===== src/rtl/lamp_ctrl_pkg.sv =====
// Shared state types and small decode helpers for the lamp mode controller.
package lamp_ctrl_pkg;

    typedef enum logic [1:0] {
        BTN_IDLE,
        BTN_DEB,
        BTN_HELD,
        BTN_LONG
    } btn_state_t;

    typedef enum logic [1:0] {
        AUTO_OFF,
        AUTO_ON,
        MANUAL_OFF,
        MANUAL_ON
    } lamp_state_t;

    // Lamp is driven in both "on" states, whatever the mode.
    function automatic logic lamp_is_on(input lamp_state_t s);
        return (s == AUTO_ON) || (s == MANUAL_ON);
    endfunction

    // Mode flag: MANUAL states only.
    function automatic logic lamp_is_manual(input lamp_state_t s);
        return (s == MANUAL_OFF) || (s == MANUAL_ON);
    endfunction

endpackage


===== src/rtl/lamp_mode_ctrl_button.sv =====
// Push-button debouncer and short/long press classifier.
// Emits one-cycle registered pulses: short_evt on release of a debounced
// press shorter than LONG_PRESS_T, long_evt while still held at LONG_PRESS_T.
module button_event_detector
    import lamp_ctrl_pkg::*;
#(
    parameter int DEBOUNCE_T   = 100,
    parameter int LONG_PRESS_T = 5000
) (
    input  logic clk,
    input  logic rst,
    input  logic push_button,
    output logic short_evt,
    output logic long_evt
);

    localparam int CW = $clog2(LONG_PRESS_T + 1);
    localparam logic [CW-1:0] CNT_ONE  = CW'(1);
    localparam logic [CW-1:0] CNT_DEB  = CW'(DEBOUNCE_T);
    localparam logic [CW-1:0] CNT_LONG = CW'(LONG_PRESS_T);

    btn_state_t    state;
    btn_state_t    state_nxt;
    logic [CW-1:0] cnt;
    logic [CW-1:0] cnt_nxt;
    logic [CW-1:0] cnt_inc;
    logic          short_nxt;
    logic          long_nxt;

    assign cnt_inc = cnt + CNT_ONE;

    // Tracker registers and event pulses; events clear on reset.
    always_ff @(posedge clk) begin
        if (!rst) begin
            state     <= BTN_IDLE;
            cnt       <= '0;
            short_evt <= 1'b0;
            long_evt  <= 1'b0;
        end else begin
            state     <= state_nxt;
            cnt       <= cnt_nxt;
            short_evt <= short_nxt;
            long_evt  <= long_nxt;
        end
    end

    // Next-state logic: cnt holds the number of consecutive high samples
    // of the current press, saturating at LONG_PRESS_T in BTN_LONG.
    always_comb begin
        state_nxt = state;
        cnt_nxt   = cnt;
        short_nxt = 1'b0;
        long_nxt  = 1'b0;
        case (state)
            BTN_IDLE: begin
                cnt_nxt = '0;
                if (push_button) begin
                    cnt_nxt   = CNT_ONE;
                    // A single-sample debounce accepts the press immediately.
                    state_nxt = (DEBOUNCE_T == 1) ? BTN_HELD : BTN_DEB;
                end
            end
            BTN_DEB: begin
                if (!push_button) begin
                    state_nxt = BTN_IDLE;
                    cnt_nxt   = '0;
                end else begin
                    cnt_nxt = cnt_inc;
                    if (cnt_inc == CNT_DEB) begin
                        state_nxt = BTN_HELD;
                    end
                end
            end
            BTN_HELD: begin
                if (!push_button) begin
                    short_nxt = 1'b1;
                    state_nxt = BTN_IDLE;
                    cnt_nxt   = '0;
                end else begin
                    cnt_nxt = cnt_inc;
                    if (cnt_inc == CNT_LONG) begin
                        long_nxt  = 1'b1;
                        state_nxt = BTN_LONG;
                    end
                end
            end
            BTN_LONG: begin
                // Counter stays saturated; release is silent.
                if (!push_button) begin
                    state_nxt = BTN_IDLE;
                    cnt_nxt   = '0;
                end
            end
            default: begin
                state_nxt = BTN_IDLE;
                cnt_nxt   = '0;
            end
        endcase
    end

endmodule


===== src/rtl/lamp_mode_ctrl.sv =====
// Lamp mode controller: AUTO/MANUAL mode and lamp drive from button
// events, the absence-timer shutdown pulse C and the presence sensor.
module lamp_mode_ctrl
    import lamp_ctrl_pkg::*;
#(
    parameter int DEBOUNCE_T   = 100,
    parameter int LONG_PRESS_T = 5000
) (
    input  logic clk,
    input  logic rst,
    input  logic push_button,
    input  logic infravermelho,
    input  logic C,
    output logic L,
    output logic H
);

    logic        short_evt;
    logic        long_evt;
    lamp_state_t state;
    lamp_state_t state_nxt;

    button_event_detector #(
        .DEBOUNCE_T  (DEBOUNCE_T),
        .LONG_PRESS_T(LONG_PRESS_T)
    ) u_button (
        .clk        (clk),
        .rst        (rst),
        .push_button(push_button),
        .short_evt  (short_evt),
        .long_evt   (long_evt)
    );

    // Lamp FSM register; L and H are registered from the next state so they
    // change on the same edge as the state.
    always_ff @(posedge clk) begin
        if (!rst) begin
            state <= AUTO_OFF;
            L     <= 1'b0;
            H     <= 1'b0;
        end else begin
            state <= state_nxt;
            L     <= lamp_is_on(state_nxt);
            H     <= lamp_is_manual(state_nxt);
        end
    end

    // Transitions with priority long_evt > short_evt > C > infravermelho.
    // An event that does not apply in the current state falls through to
    // the next one in priority order.
    always_comb begin
        state_nxt = state;
        case (state)
            AUTO_OFF: begin
                if (long_evt) begin
                    state_nxt = MANUAL_OFF;
                end else if (infravermelho) begin
                    state_nxt = AUTO_ON;
                end
            end
            AUTO_ON: begin
                if (long_evt) begin
                    state_nxt = MANUAL_ON;
                end else if (C) begin
                    state_nxt = AUTO_OFF;
                end
            end
            MANUAL_OFF: begin
                if (long_evt) begin
                    state_nxt = AUTO_OFF;
                end else if (short_evt) begin
                    state_nxt = MANUAL_ON;
                end
            end
            MANUAL_ON: begin
                if (long_evt) begin
                    state_nxt = AUTO_ON;
                end else if (short_evt) begin
                    state_nxt = MANUAL_OFF;
                end
            end
            default: begin
                state_nxt = AUTO_OFF;
            end
        endcase
    end

endmodule


===== config.mk =====
export PLATFORM = ihp-sg13g2
export DESIGN_NAME = lamp_mode_ctrl
export DESIGN_NICKNAME = d
export VERILOG_FILES = /design/src/rtl/lamp_ctrl_pkg.sv /design/src/rtl/lamp_mode_ctrl_button.sv /design/src/rtl/lamp_mode_ctrl.sv
export SDC_FILE = /design/constraint.sdc
export NUM_CORES = 1
export LEC_CHECK = 0
export BUFFER_PORTS_ARGS = -buffer_cell sg13g2_buf_2
export CAP_MARGIN = 20
export CORE_UTILIZATION = 45
export DETAILED_ROUTE_END_ITERATION = 8
export HOLD_SLACK_MARGIN = 0.02
export PLACE_DENSITY = 0.66
export SYNTH_ARGS = -nofsm -noshare
export SYNTH_HDL_FRONTEND = slang
export SYNTH_HIERARCHICAL = 1
export SYNTH_SLANG_ARGS = --single-unit

===== constraint.sdc =====
create_clock -name clk -period 1.16 [get_ports clk]
set_input_delay 0.116 -clock clk [delete_from_list [all_inputs] [get_ports clk]]
set_output_delay 0.116 -clock clk [all_outputs]
set_load 0.02 [all_outputs]

Word level (Yosys, flattened, before mapping)
Index checks and enable logic that the tools add are counted.
{"block": "word_totals", "output_inout_bits": 2, "reg_bits": 21, "inputBits": 5, "wordCells": 53}
{"block": "op_classes", "mux": 22, "n_reduce_logical": 8, "add_sub_neg": 1, "eq_ne": 15}
{"cell": "13-bit one-hot mux with 3 select lines", "n": 1}
{"cell": "2-bit 2-to-1 mux", "n": 14}
{"cell": "13-bit 2-to-1 mux", "n": 2}
{"cell": "2-bit one-hot mux with 4 select lines", "n": 2}
{"cell": "13-bit by 1-bit adder with 13-bit output, second input constant", "n": 1}
{"cell": "13-bit equality test, second input constant", "n": 1}
{"cell": "13-bit by 7-bit equality test with 1-bit output, second input constant", "n": 1}
{"cell": "2-bit equality test, second input constant", "n": 6}
{"cell": "2-bit by 1-bit equality test with 1-bit output, second input constant", "n": 3}
{"cell": "3-bit by 2-bit != test with 1-bit output, second input constant", "n": 2}
{"cell": "2-bit zero test", "n": 2}
{"cell": "2-bit != test, second input constant", "n": 2}
{"cell": "4-bit AND reduction", "n": 1}
{"cell": "1-bit 2-to-1 mux", "n": 3}
{"cell": "3-bit AND reduction", "n": 1}
{"cell": "1-bit logical OR", "n": 2}
{"cell": "2-bit AND reduction", "n": 1}
{"cell": "2-bit OR reduction", "n": 1}

Depth between registers and ports, before layout
Gate-level depths: netlist (run 1).
{"block": "logic_depth", "ltp_word": 5, "mapped_depth": 6, "mapped_depth_nobuf": 5}

Hierarchy
Netlist (run 1), hierarchy kept.
{"module": "button_event_detector", "n_inst": 1, "area_per_inst_um2": 1790.6, "cells_per_inst": 119, "seq_area_each_um2": 832.8}
{"module": "lamp_mode_ctrl", "n_inst": 1, "area_per_inst_um2": 206.8, "cells_per_inst": 11, "seq_area_each_um2": 98.0}

Worst setup path after synthesis (run 1)
OpenSTA, ideal clock, no wires.
{"block": "synth_timing", "path_type": "register to register", "startpoint": "register u_button.cnt[0]", "endpoint": "register u_button.state[1]", "path_stages_with_launch": 6, "n_path_buf": 0, "setup_ns": 0.124, "arrival_time_ns": 1.029, "required_time_ns": 1.036, "period_less_slack_ns": 1.153, "path_slack_ns": 0.007, "path_cell_list": "dfrbpq_1 -> nand4_1 -> nor4_2 -> a22oi_1 -> or3_1 -> a21oi_2"}
{"block": "synth_via", "elab_chain_cells": 4, "elab_cells_between_ends": 6, "cone_classes": "add/sub (1); eq/ne (4); reduce/logical (1)"}
{"item": "start, declared", "line": "lamp_mode_ctrl_button.sv:24", "source": "logic [CW-1:0] cnt;"}
{"item": "start signal, assigned", "line": "lamp_mode_ctrl_button.sv:41", "source": "cnt <= cnt_nxt;"}
{"item": "13-bit by 1-bit adder with 13-bit output (*)", "line": "lamp_mode_ctrl_button.sv:30", "source": "assign cnt_inc = cnt + CNT_ONE;"}
{"item": "13-bit equality test or 13-bit by 7-bit equality test with 1-bit output (tied branches)", "line": "lamp_mode_ctrl_button.sv:81, lamp_mode_ctrl_button.sv:69"}
{"item": "3-bit by 2-bit != test with 1-bit output (no source line)"}
{"item": "4-bit AND reduction (no source line) (*)"}
{"item": "end signal, assigned", "line": "lamp_mode_ctrl_button.sv:40", "source": "state <= state_nxt;"}
{"item": "end, declared", "line": "lamp_mode_ctrl_button.sv:22", "source": "btn_state_t state;"}
Every way passes the cells marked *; elsewhere a longest branch is shown, timed or not.
A chain may end at the register's enable or synchronous reset.

Worst setup path in the final report (run 1)
{"block": "layout_timing", "startpoint": "register u_button.cnt[2]", "endpoint": "register u_button.state[1]"}
Same word-level chain as after synthesis.

==> metrics, run 1 <==
port bufs=6; CP Cell Sequence=nand4_1, buf_2, nor4_2, a22oi_1, or3_1, a21oi_2; CP arrival=1.19 ns; Hold WC Path Type=in2reg; Worst EP required=1.24 ns; DIE AREA=0.01033 mm²; largest net degree at the start of global routing=9; routability congestion estimate=0.4459; Synth warnings=4; commonest non-fill, non-tap cell in the layout=tiehi; Core Area=0.004257 mm²; Post-DP HPWL=2548 µm; cell taking the most area after synthesis=dfrbpq_1; Psw=0.0001749 W; ANT cells=0; Tcrit/Tclk final=95.59%; outcome=finished, final reports clean; Max Clock Skew=0.006035 ns; DR vias/cell=6.081; root buffer cell=buf_2; most area-consuming cells after synthesis=dfrbpq_1, nor2_1, a21oi_1; Clock Latency Late Sink=0.19 ns; initial core utilization=46.93%; cell area after layout=0.002335 mm²; Final Hold Fails=0; DRC Markers=0; Synth cell types=31; Vias=1046; cts hold-fix bufs=0; Chip Height=101.6 µm; Tap Cells=0; Area Growth Syn to Fin=16.89%; Initial DRT Pass Iterations=4; WL/cell=19.45 µm; max frequency=901.8 MHz; Yosys reg bits=19; crit path launch type=flip-flop; Worst Setup End Kind=flip-flop; Total Power=0.001170 W; Post-Layout Cell Count=172; most frequent cells in the layout=tiehi, nor2_1, dfrbpq_1; I/O pin cnt=7; RSZ-0062 raised after global routing=true; DRT iter0 DRCs=141; VDD IR-drop max=0.003976 V; max-fanout violation count=0; sw frac=14.95%; CP Max Fanout=5; top cell type's share of synthesized area=46.60%; GRT Overall Usage=4.859%; Setup CP Type=reg2reg; Final min period=1.109 ns; Gate power share=4.4%; cell count after synthesis=130; measured slew at the worst slew-check pin=0.2434 ns; # Max-Cap Violations=0; clock power share=19.4%; Rows=17; Placed Instances=165; grt total ovfl=0; PwrDens=501.1 mW/mm²; total wire length=3345 µm; TritonCTS buffer count=5; H-tree levels=2; register area=934.4 µm²; Largest stage delay, worst path=0.22 ns; CTS Sinks=19; Max clock buf depth=2; clock-pin slew on the worst setup and hold paths=0.06 ns; CP max stage cell=dfrbpq_1; fillers=240; Setup violations, final=0; Placed Area=0.002272 mm²; Lkg Pwr=128.1 nW; Cell Area, Synth=0.001998 mm²; fin. max-slew vios=0; vias in the first global route=969; Post-layout nets=178; Int Power=0.0009952 W; first-pass GRT wire length=5522 µm; Die Wd=101.6 µm; area used by multi-input combinational logic=0.001003 mm²; Avg Cell Area, Syn=15.37 µm²; worst relative slew slack=90.29%; R2R Setup Slk=0.05 ns; sequential power share=76.2%; TritonCTS clock tree=built; Seq/Total Area, Yosys=46.60%; ANT nets after route=0; antenna violations before repair=0; share of layout cells above drive strength 1=12.79%
[sequential cells by signal, indices dropped and copies added (netlist names)]
register,cells
H,1
L,1
u_button/cnt,13
u_button/long_evt,1
u_button/short_evt,1
u_button/state,2
[synthesized netlist by cell type, drive strengths merged]
master / count
dfrbpq: 19
nor2: 18
a21oi: 14
o21ai: 10
nor3: 9
nand2: 7
a22oi: 6
inv: 5
nand3: 5
and2: 4
and3: 3
buf: 3
nand3b: 3
nor2b: 3
nor4: 3
mux2: 2
nand2b: 2
nand4: 2
or3: 2
or4: 2
tiehi: 2
xor2: 2
a21o: 1
and4: 1
or2: 1
xnor2: 1
[per-stage QoR]
step                      setup TNS [ns]  util, %  hold slack [ns]  setup WS [ns]
after global placement                 0    53.37           0.2768        0.06854
after floorplan                        0        -           0.1747       0.007198
after global routing            -0.05869    54.86          0.07419       -0.03458
final                                  0    54.86          0.08082        0.05112
after CTS                              0    54.56          0.07534       0.008105
after detailed placement               0    53.37           0.2801        0.02760
[layer usage]
layer   GRT usage, %  wire length, µm  vias up
Metal1             -                -      541
Metal3         6.882             1424       40
Metal5             0                0        -
Metal2         13.39             1776      465
Metal4       0.09394              145        0
[cell families after synthesis]
family	share of synthesized area, %
AND/OR/NAND/NOR	31.07
AO/OA/AOI/OAI	15.07
flip-flops	46.60
buffers and inverters	2.453
XOR/XNOR	2.180
multiplexers	1.908
other	0.7267
[repair_timing]
| item | CTS | global route |
|---|---|---|
| endpoints found under the setup margin | 0 | 6 |
| setup buffers | 0 | 1 |
| resized for setup | 0 | 3 |
[critical path, delay by kind of cell (launching register included)]
| kind | cells | cell delay [ns] |
|---|---|---|
| flops | 1 | 0.22 |
| compound gates | 2 | 0.19 |
| simple gates | 3 | 0.46 |
| buf+inv | 1 | 0.13 |
[power groups by stage]
stage | sequential, W | clock (W) | combinational, W
after floorplan | 0.000908 | 0 | 0.0000293
after global placement | 0.000905 | 0 | 0.0000491
after detailed placement | 0.000905 | 0 | 0.0000500
after CTS | 0.000890 | 0.000234 | 0.0000506
after global routing | 0.000891 | 0.000256 | 0.0000584
final | 0.000892 | 0.000227 | 0.0000514
[layout make-up]
cell class,count,share of cell area [%]
inverters,5,1.166
flip-flops and latches,19,40.02
repair buffers,22,7.770
clock inverters,1,0.2331
tie cells,19,5.905
multi-input cells,101,42.97
clock buffers,5,1.943
[path summary, 6_finish.rpt]
kind | from | to | cells past startpoint
max | u_button/cnt[2] | u_button/state[1] | 6
min | push_button | u_button/short_evt | 2
max reg2reg | u_button/cnt[2] | u_button/state[1] | 6
min reg2reg | u_button/cnt[3] | u_button/cnt[3] | 2
Note: power is estimated with default switching activity, not from simulation.
==> run 2: changes to the inputs <==
Settings changed: PLACE_DENSITY 0.66 to 0.64.
Clock period 1.16 ns to 1.4 ns, I/O delays scaled along.
==> run 2 against run 1 <==
Effect of this change: clock skew decreased by 0.00061 ns; final cell count decreased by 5.8%; sequential cell count unchanged; largest power group unchanged; global-route usage increased by 0.060 points; wire length decreased by 3.7%; critical endpoint unchanged; cell area decreased by 3.7%; sequential power decreased by 17%; core utilization decreased by 2.0 points; sequential share of layout area increased by 1.4 points; register-to-register slack improved by 0.08 ns.
==> metrics, run 2 (synthesized netlist as in run 1, its figures left out) <==
worst slack, placed=0.1704 ns (+0.1428 ns); Hold WC Path Type=in2reg; port bufs=6 (unchanged); vias in the first global route=972 (+0.31%); initial core utilization=46.93% (unchanged); Max Clock Skew=0.005424 ns (-0.0006113 ns); CP Cell Sequence=nand4_1, nor4_2, a22oi_1, or3_1, a21oi_2; Tap Cells=0 (unchanged); routability congestion estimate=0.4469 (+0.22%); final setup margin=0.1333 ns (+0.08218 ns); Chip Height=101.6 µm (unchanged); worst relative slew slack=88.99% (-1.3 points); Max clock buf depth=2 (unchanged); root buffer cell=buf_2; total wire length=3220 µm (-3.7%); TritonCTS buffer count=5 (unchanged); Lkg Pwr=133.2 nW (+4.0%); CP bufs+invs=0 (-1); ANT nets after route=0 (unchanged); cts hold-fix bufs=0 (unchanged); Final min period=1.267 ns (+0.1578 ns); I/O pin cnt=7 (unchanged); Largest register FFs=13 (unchanged); H-tree levels=2 (unchanged); CP arrival=1.34 ns (+0.15 ns); measured slew at the worst slew-check pin=0.2759 ns (+0.03258 ns); antenna violations before repair=0 (unchanged); Post-Layout Cell Count=162 (-5.8%); fin. max-slew vios=0 (unchanged); CP max stage cell=nand4_1; DRC Markers=0 (unchanged); CTS Sinks=19 (unchanged); Worst Setup End Kind=flip-flop; max-fanout violation count=0 (unchanged); area used by multi-input combinational logic=0.001003 mm² (unchanged); Largest stage delay, worst path=0.29 ns (+0.07 ns); PwrDens=433.4 mW/mm² (-14%); final core occ=52.81% (-2.0 points); Placed Instances=156 (-5.5%); ANT cells=0 (unchanged); VDD IR-drop max=0.002230 V (-44%); Setup TNS=0 ns (unchanged); CTS resizes=0 (unchanged); Initial DRT Pass Iterations=4 (unchanged); CP Max Fanout=7 (+2); grt total ovfl=0 (unchanged); Worst EP required=1.48 ns (+0.24 ns); # Max-Cap Violations=0 (unchanged); DIE AREA=0.01033 mm² (unchanged); register area=930.8 µm² (-0.39%); postcts setup bufs=0 (unchanged); Tcrit/Tclk final=90.48% (-5.1 points); GRT Overall Usage=4.919% (+0.060 points); Setup violations, final=0 (unchanged); Die Wd=101.6 µm (unchanged); Rows=17 (unchanged); clock-pin slew on the worst setup and hold paths=0.06 ns (about the same); crit path launch type=flip-flop; DR vias/cell=6.006 (-1.2%); WL/cell=19.88 µm (+2.2%); share of layout cells above drive strength 1=10.49% (-2.3 points); Setup CP Type=reg2reg; most frequent cells in the layout=dfrbpq_1, tiehi, nor2_1, a21oi_1, buf_2; Area Growth Syn to Fin=12.53%; Vias=973 (-7.0%); fillers=246 (+2.5%); delay-heaviest family, CP=simple AND/OR/NAND/NOR gates; largest net degree at the start of global routing=9 (unchanged); outcome=finished, final reports clean; RSZ-0062 raised after global routing=false; Post-DP HPWL=2358 µm (-7.5%); Top Registers=u_button/cnt x13, u_button/state x2; Clock Latency Late Sink=0.20 ns (about the same); Largest Register=u_button/cnt; TritonCTS clock tree=built; Post-layout nets=168 (-5.6%); DRT iter0 DRCs=87 (-38%); Final Hold Fails=0 (unchanged); Core Area=0.004257 mm² (unchanged); first-pass GRT wire length=5529 µm (+0.13%); max frequency=789.5 MHz (-12%)
[run 2: cell types whose count changed in the layout (fill, tap and decap cells not counted)]
cell	delta
buf_4	-1
buf_1	-7
dfrbpq_2	-2
buf_2	-2
dfrbpq_1	+2
[run 2: worst register-to-register path, stage delays in order (launching register included)]
cell	delay (ns)
dfrbpq_1	0.25
nand4_1	0.29
nor4_2	0.24
a22oi_1	0.13
or3_1	0.17
a21oi_2	0.06
[run 2: worst paths after layout]
path / slack (ns) / cells after the start / end / start
hold / removal: 0.11 / 2 / u_button/short_evt / push_button
setup / recovery: 0.13 / 5 / u_button/state[1] / u_button/cnt[3]
hold reg to reg: 0.34 / 2 / u_button/cnt[9] / u_button/cnt[9]
setup reg to reg: 0.13 / 5 / u_button/state[1] / u_button/cnt[3]
[run 2: layout make-up]
cell class                      instances  share of cell area (%)
Clock buffer                            5                   2.018
Clock inverter                          1                  0.2421
Inverter                                5                   1.211
Multi-Input combinational cell        101                   44.63
Sequential cell                        19                   41.40
Tie cell                               19                   6.134
Timing Repair Buffer                   12                   4.358
[run 2: routing by layer]
layer / vias to the layer above / wire [µm] / track usage [%]
Metal1: 520 / - / -
Metal2: 419 / 1713 / 13.20
Metal3: 34 / 1319 / 7.089
Metal4: 0 / 187 / 0.2818
Metal5: - / 0 / 0
[run 2: power breakdown]
| group | total, W | internal [W] | switching, W |
|---|---|---|---|
| Clock | 0.000195 | 0.0000733 | 0.000122 |
| Combinational | 0.0000407 | 0.0000149 | 0.0000257 |
| Sequential | 0.000738 | 0.000734 | 0.00000376 |
[run 2: stage by stage]
| stage | hold WS [ns] | instance area, µm² | power (W) |
|---|---|---|---|
| 2_1_floorplan | 0.1987 | 2121 | 0.0007763 |
| 3_3_place_gp | 0.3127 | 2197 | 0.0007902 |
| 3_5_place_dp | 0.3134 | 2197 | 0.0007909 |
| 4_1_cts | 0.08925 | 2248 | 0.0009840 |
| 5_1_grt | 0.07368 | 2248 | 0.001013 |
| 6_report | 0.1059 | 2248 | 0.0009742 |
==> run 3: changes to the inputs <==
Settings changed: RECOVER_POWER set to 25.
==> run 3 against run 2 <==
Effect of this change: fmax is essentially flat; sequential cell count is the same; register-to-register slack is essentially flat; global-route usage is the same; sequential power is essentially flat; non-clock buffer count is the same; largest power group unchanged; setup slack is essentially flat; power grew 0.10%; cell area shrank 0.16%; highest routed layer unchanged; clock power is essentially flat.
==> metrics, run 3 (synthesized netlist as in run 1, its figures left out) <==
outcome=finished, final reports clean; area used by multi-input combinational logic=0.001003 mm² (unchanged); crit path launch type=flip-flop; Rows=17 (unchanged); clock power share=20.2% (+0.2 points); Psw=0.0001530 W (+1.0%); cts hold-fix bufs=0 (unchanged); hold path cells=2 (unchanged); FF-to-FF Start=u_button/cnt[3]; root buffer cell=buf_2; port bufs=6 (unchanged); Setup violations, final=0 (unchanged); TritonCTS clock tree=built; Die Wd=101.6 µm (unchanged); H-tree levels=2 (unchanged); Area Growth Syn to Fin=12.35%; # Max-Cap Violations=0 (unchanged); max frequency=789.5 MHz (about the same); DRC Markers=0 (unchanged); max-fanout violation count=0 (unchanged); Total Power=0.0009752 W (+0.10%); share of layout cells above drive strength 1=9.259% (-1.2 points); worst setup path startpoint=u_button/cnt[3]; GRT Overall Usage=4.919% (unchanged); CTS resizes=0 (unchanged); clock-pin slew on the worst setup and hold paths=0.06 ns (about the same); Lkg Pwr=133.0 nW (-0.13%); largest net degree at the start of global routing=9 (unchanged); Post-DP HPWL=2358 µm (unchanged); fin. max-slew vios=0 (unchanged); Gate power share=4.1% (about the same); Worst R2R Path Depth=5 (unchanged); Max clock buf depth=2 (unchanged); Largest Register=u_button/cnt; measured slew at the worst slew-check pin=0.2759 ns (-0.000003815 ns); Clock Latency Late Sink=0.20 ns (about the same); I/O pin cnt=7 (unchanged); DRT iter0 DRCs=83 (-4.6%); Core Area=0.004257 mm² (unchanged); Tcrit/Tclk final=90.48% (about the same); Hold Path End=u_button/short_evt; Worst Setup End Kind=flip-flop; CP Max Fanout=7 (unchanged); Post-layout nets=168 (unchanged); Largest register FFs=13 (unchanged); sw frac=15.69% (+0.14 points); most frequent cells in the layout=dfrbpq_1, tiehi, nor2_1, a21oi_1, o21ai_1; Initial DRT Pass Iterations=4 (unchanged); Top Registers=u_button/cnt x13, u_button/state x2; Reg-to-Reg End=u_button/state[1]; Hold WC Path Type=in2reg; register area=930.8 µm² (unchanged); Setup TNS=0 ns (unchanged); VDD IR-drop max=0.002239 V (+0.44%); Vias=976 (+0.31%); Setup CP Type=reg2reg; WL/cell=19.90 µm (about the same); sequential power share=75.7% (about the same); worst relative slew slack=88.99% (about the same); first-pass GRT wire length=5529 µm (unchanged); total wire length=3223 µm (about the same); antenna violations before repair=0 (unchanged); final core occ=52.73% (-0.085 points); fillers=248 (+0.81%); Tap Cells=0 (unchanged); DR vias/cell=6.025 (+0.31%); initial core utilization=46.93% (unchanged); Hold Crit Start=push_button; R2R Setup Slk=0.13 ns (about the same); Final min period=1.267 ns (-0.00001200 ns); TritonCTS buffer count=5 (unchanged); PwrDens=434.5 mW/mm² (+0.27%); Worst EP required=1.48 ns (about the same); Max Clock Skew=0.006395 ns (+0.0009713 ns); ANT nets after route=0 (unchanged); RSZ-0062 raised after global routing=false; grt total ovfl=0 (unchanged); CTS Sinks=19 (unchanged); Final Hold Fails=0 (unchanged); Int Power=0.0008221 W (about the same); Chip Height=101.6 µm (unchanged); CP arrival=1.35 ns (about the same); DIE AREA=0.01033 mm² (unchanged); vias in the first global route=972 (unchanged); routability congestion estimate=0.4469 (unchanged); ANT cells=0 (unchanged); postcts setup bufs=0 (unchanged)
==> run 3: changes by cell type in the layout (fill, tap and decap cells not counted) <==
cell   before  now
buf_1       6    8
buf_2      11    9
==> run 3: power by group through the flow <==
| stage | combinational (W) | clock (W) | sequential [W] |
|---|---|---|---|
| 4_1_cts | 0.0000401 | 0.000207 | 0.000737 |
| 3_3_place_gp | 0.0000393 | 0 | 0.000751 |
| 5_1_grt | 0.0000457 | 0.000230 | 0.000737 |
| 6_report | 0.0000403 | 0.000197 | 0.000738 |
| 2_1_floorplan | 0.0000243 | 0 | 0.000752 |
| 3_5_place_dp | 0.0000400 | 0 | 0.000751 |
==> run 3: final cells by class <==
type                            count  share of cell area, %
Multi-Input combinational cell    101                  44.71
Sequential cell                    19                  41.47
Tie cell                           19                  6.144
Timing Repair Buffer               12                  4.204
Clock buffer                        5                  2.021
Inverter                            5                  1.213
Clock inverter                      1                 0.2425
==> run 3: per-stage QoR <==
stage	hold WS (ns)	instances	setup slack [ns]	instance area [µm²]
floorplan	0.1987	147	0.2472	2121
global placement	0.3127	156	0.2333	2197
detailed placement	0.3134	156	0.1704	2197
CTS	0.08925	162	0.1475	2248
global route	0.07368	162	0.01585	2244
finish	0.1026	162	0.1333	2244
==> run 3: per-layer routing <==
| metal | vias up | GRT usage [%] | wire (µm) |
|---|---|---|---|
| Metal1 | 520 | - | - |
| Metal2 | 424 | 13.20 | 1727 |
| Metal3 | 32 | 7.089 | 1318 |
| Metal4 | 0 | 0.2818 | 176 |
| Metal5 | - | 0 | 0 |
==> run 3: critical path, cell delays in order, from the launching register on <==
cell      delay (ns)
dfrbpq_1        0.25
nand4_1         0.29
nor4_2          0.24
a22oi_1         0.13
or3_1           0.17
a21oi_2         0.06
==> run 3: worst max path at each step <==
stage | endpoint | slack [ns]
floorplan | u_button/state[1] | 0.25
global placement | u_button/state[1] | 0.23
detailed placement | u_button/state[1] | 0.17
CTS | u_button/state[1] | 0.15
global route | u_button/state[1] | 0.02
finish | u_button/state[1] | 0.13
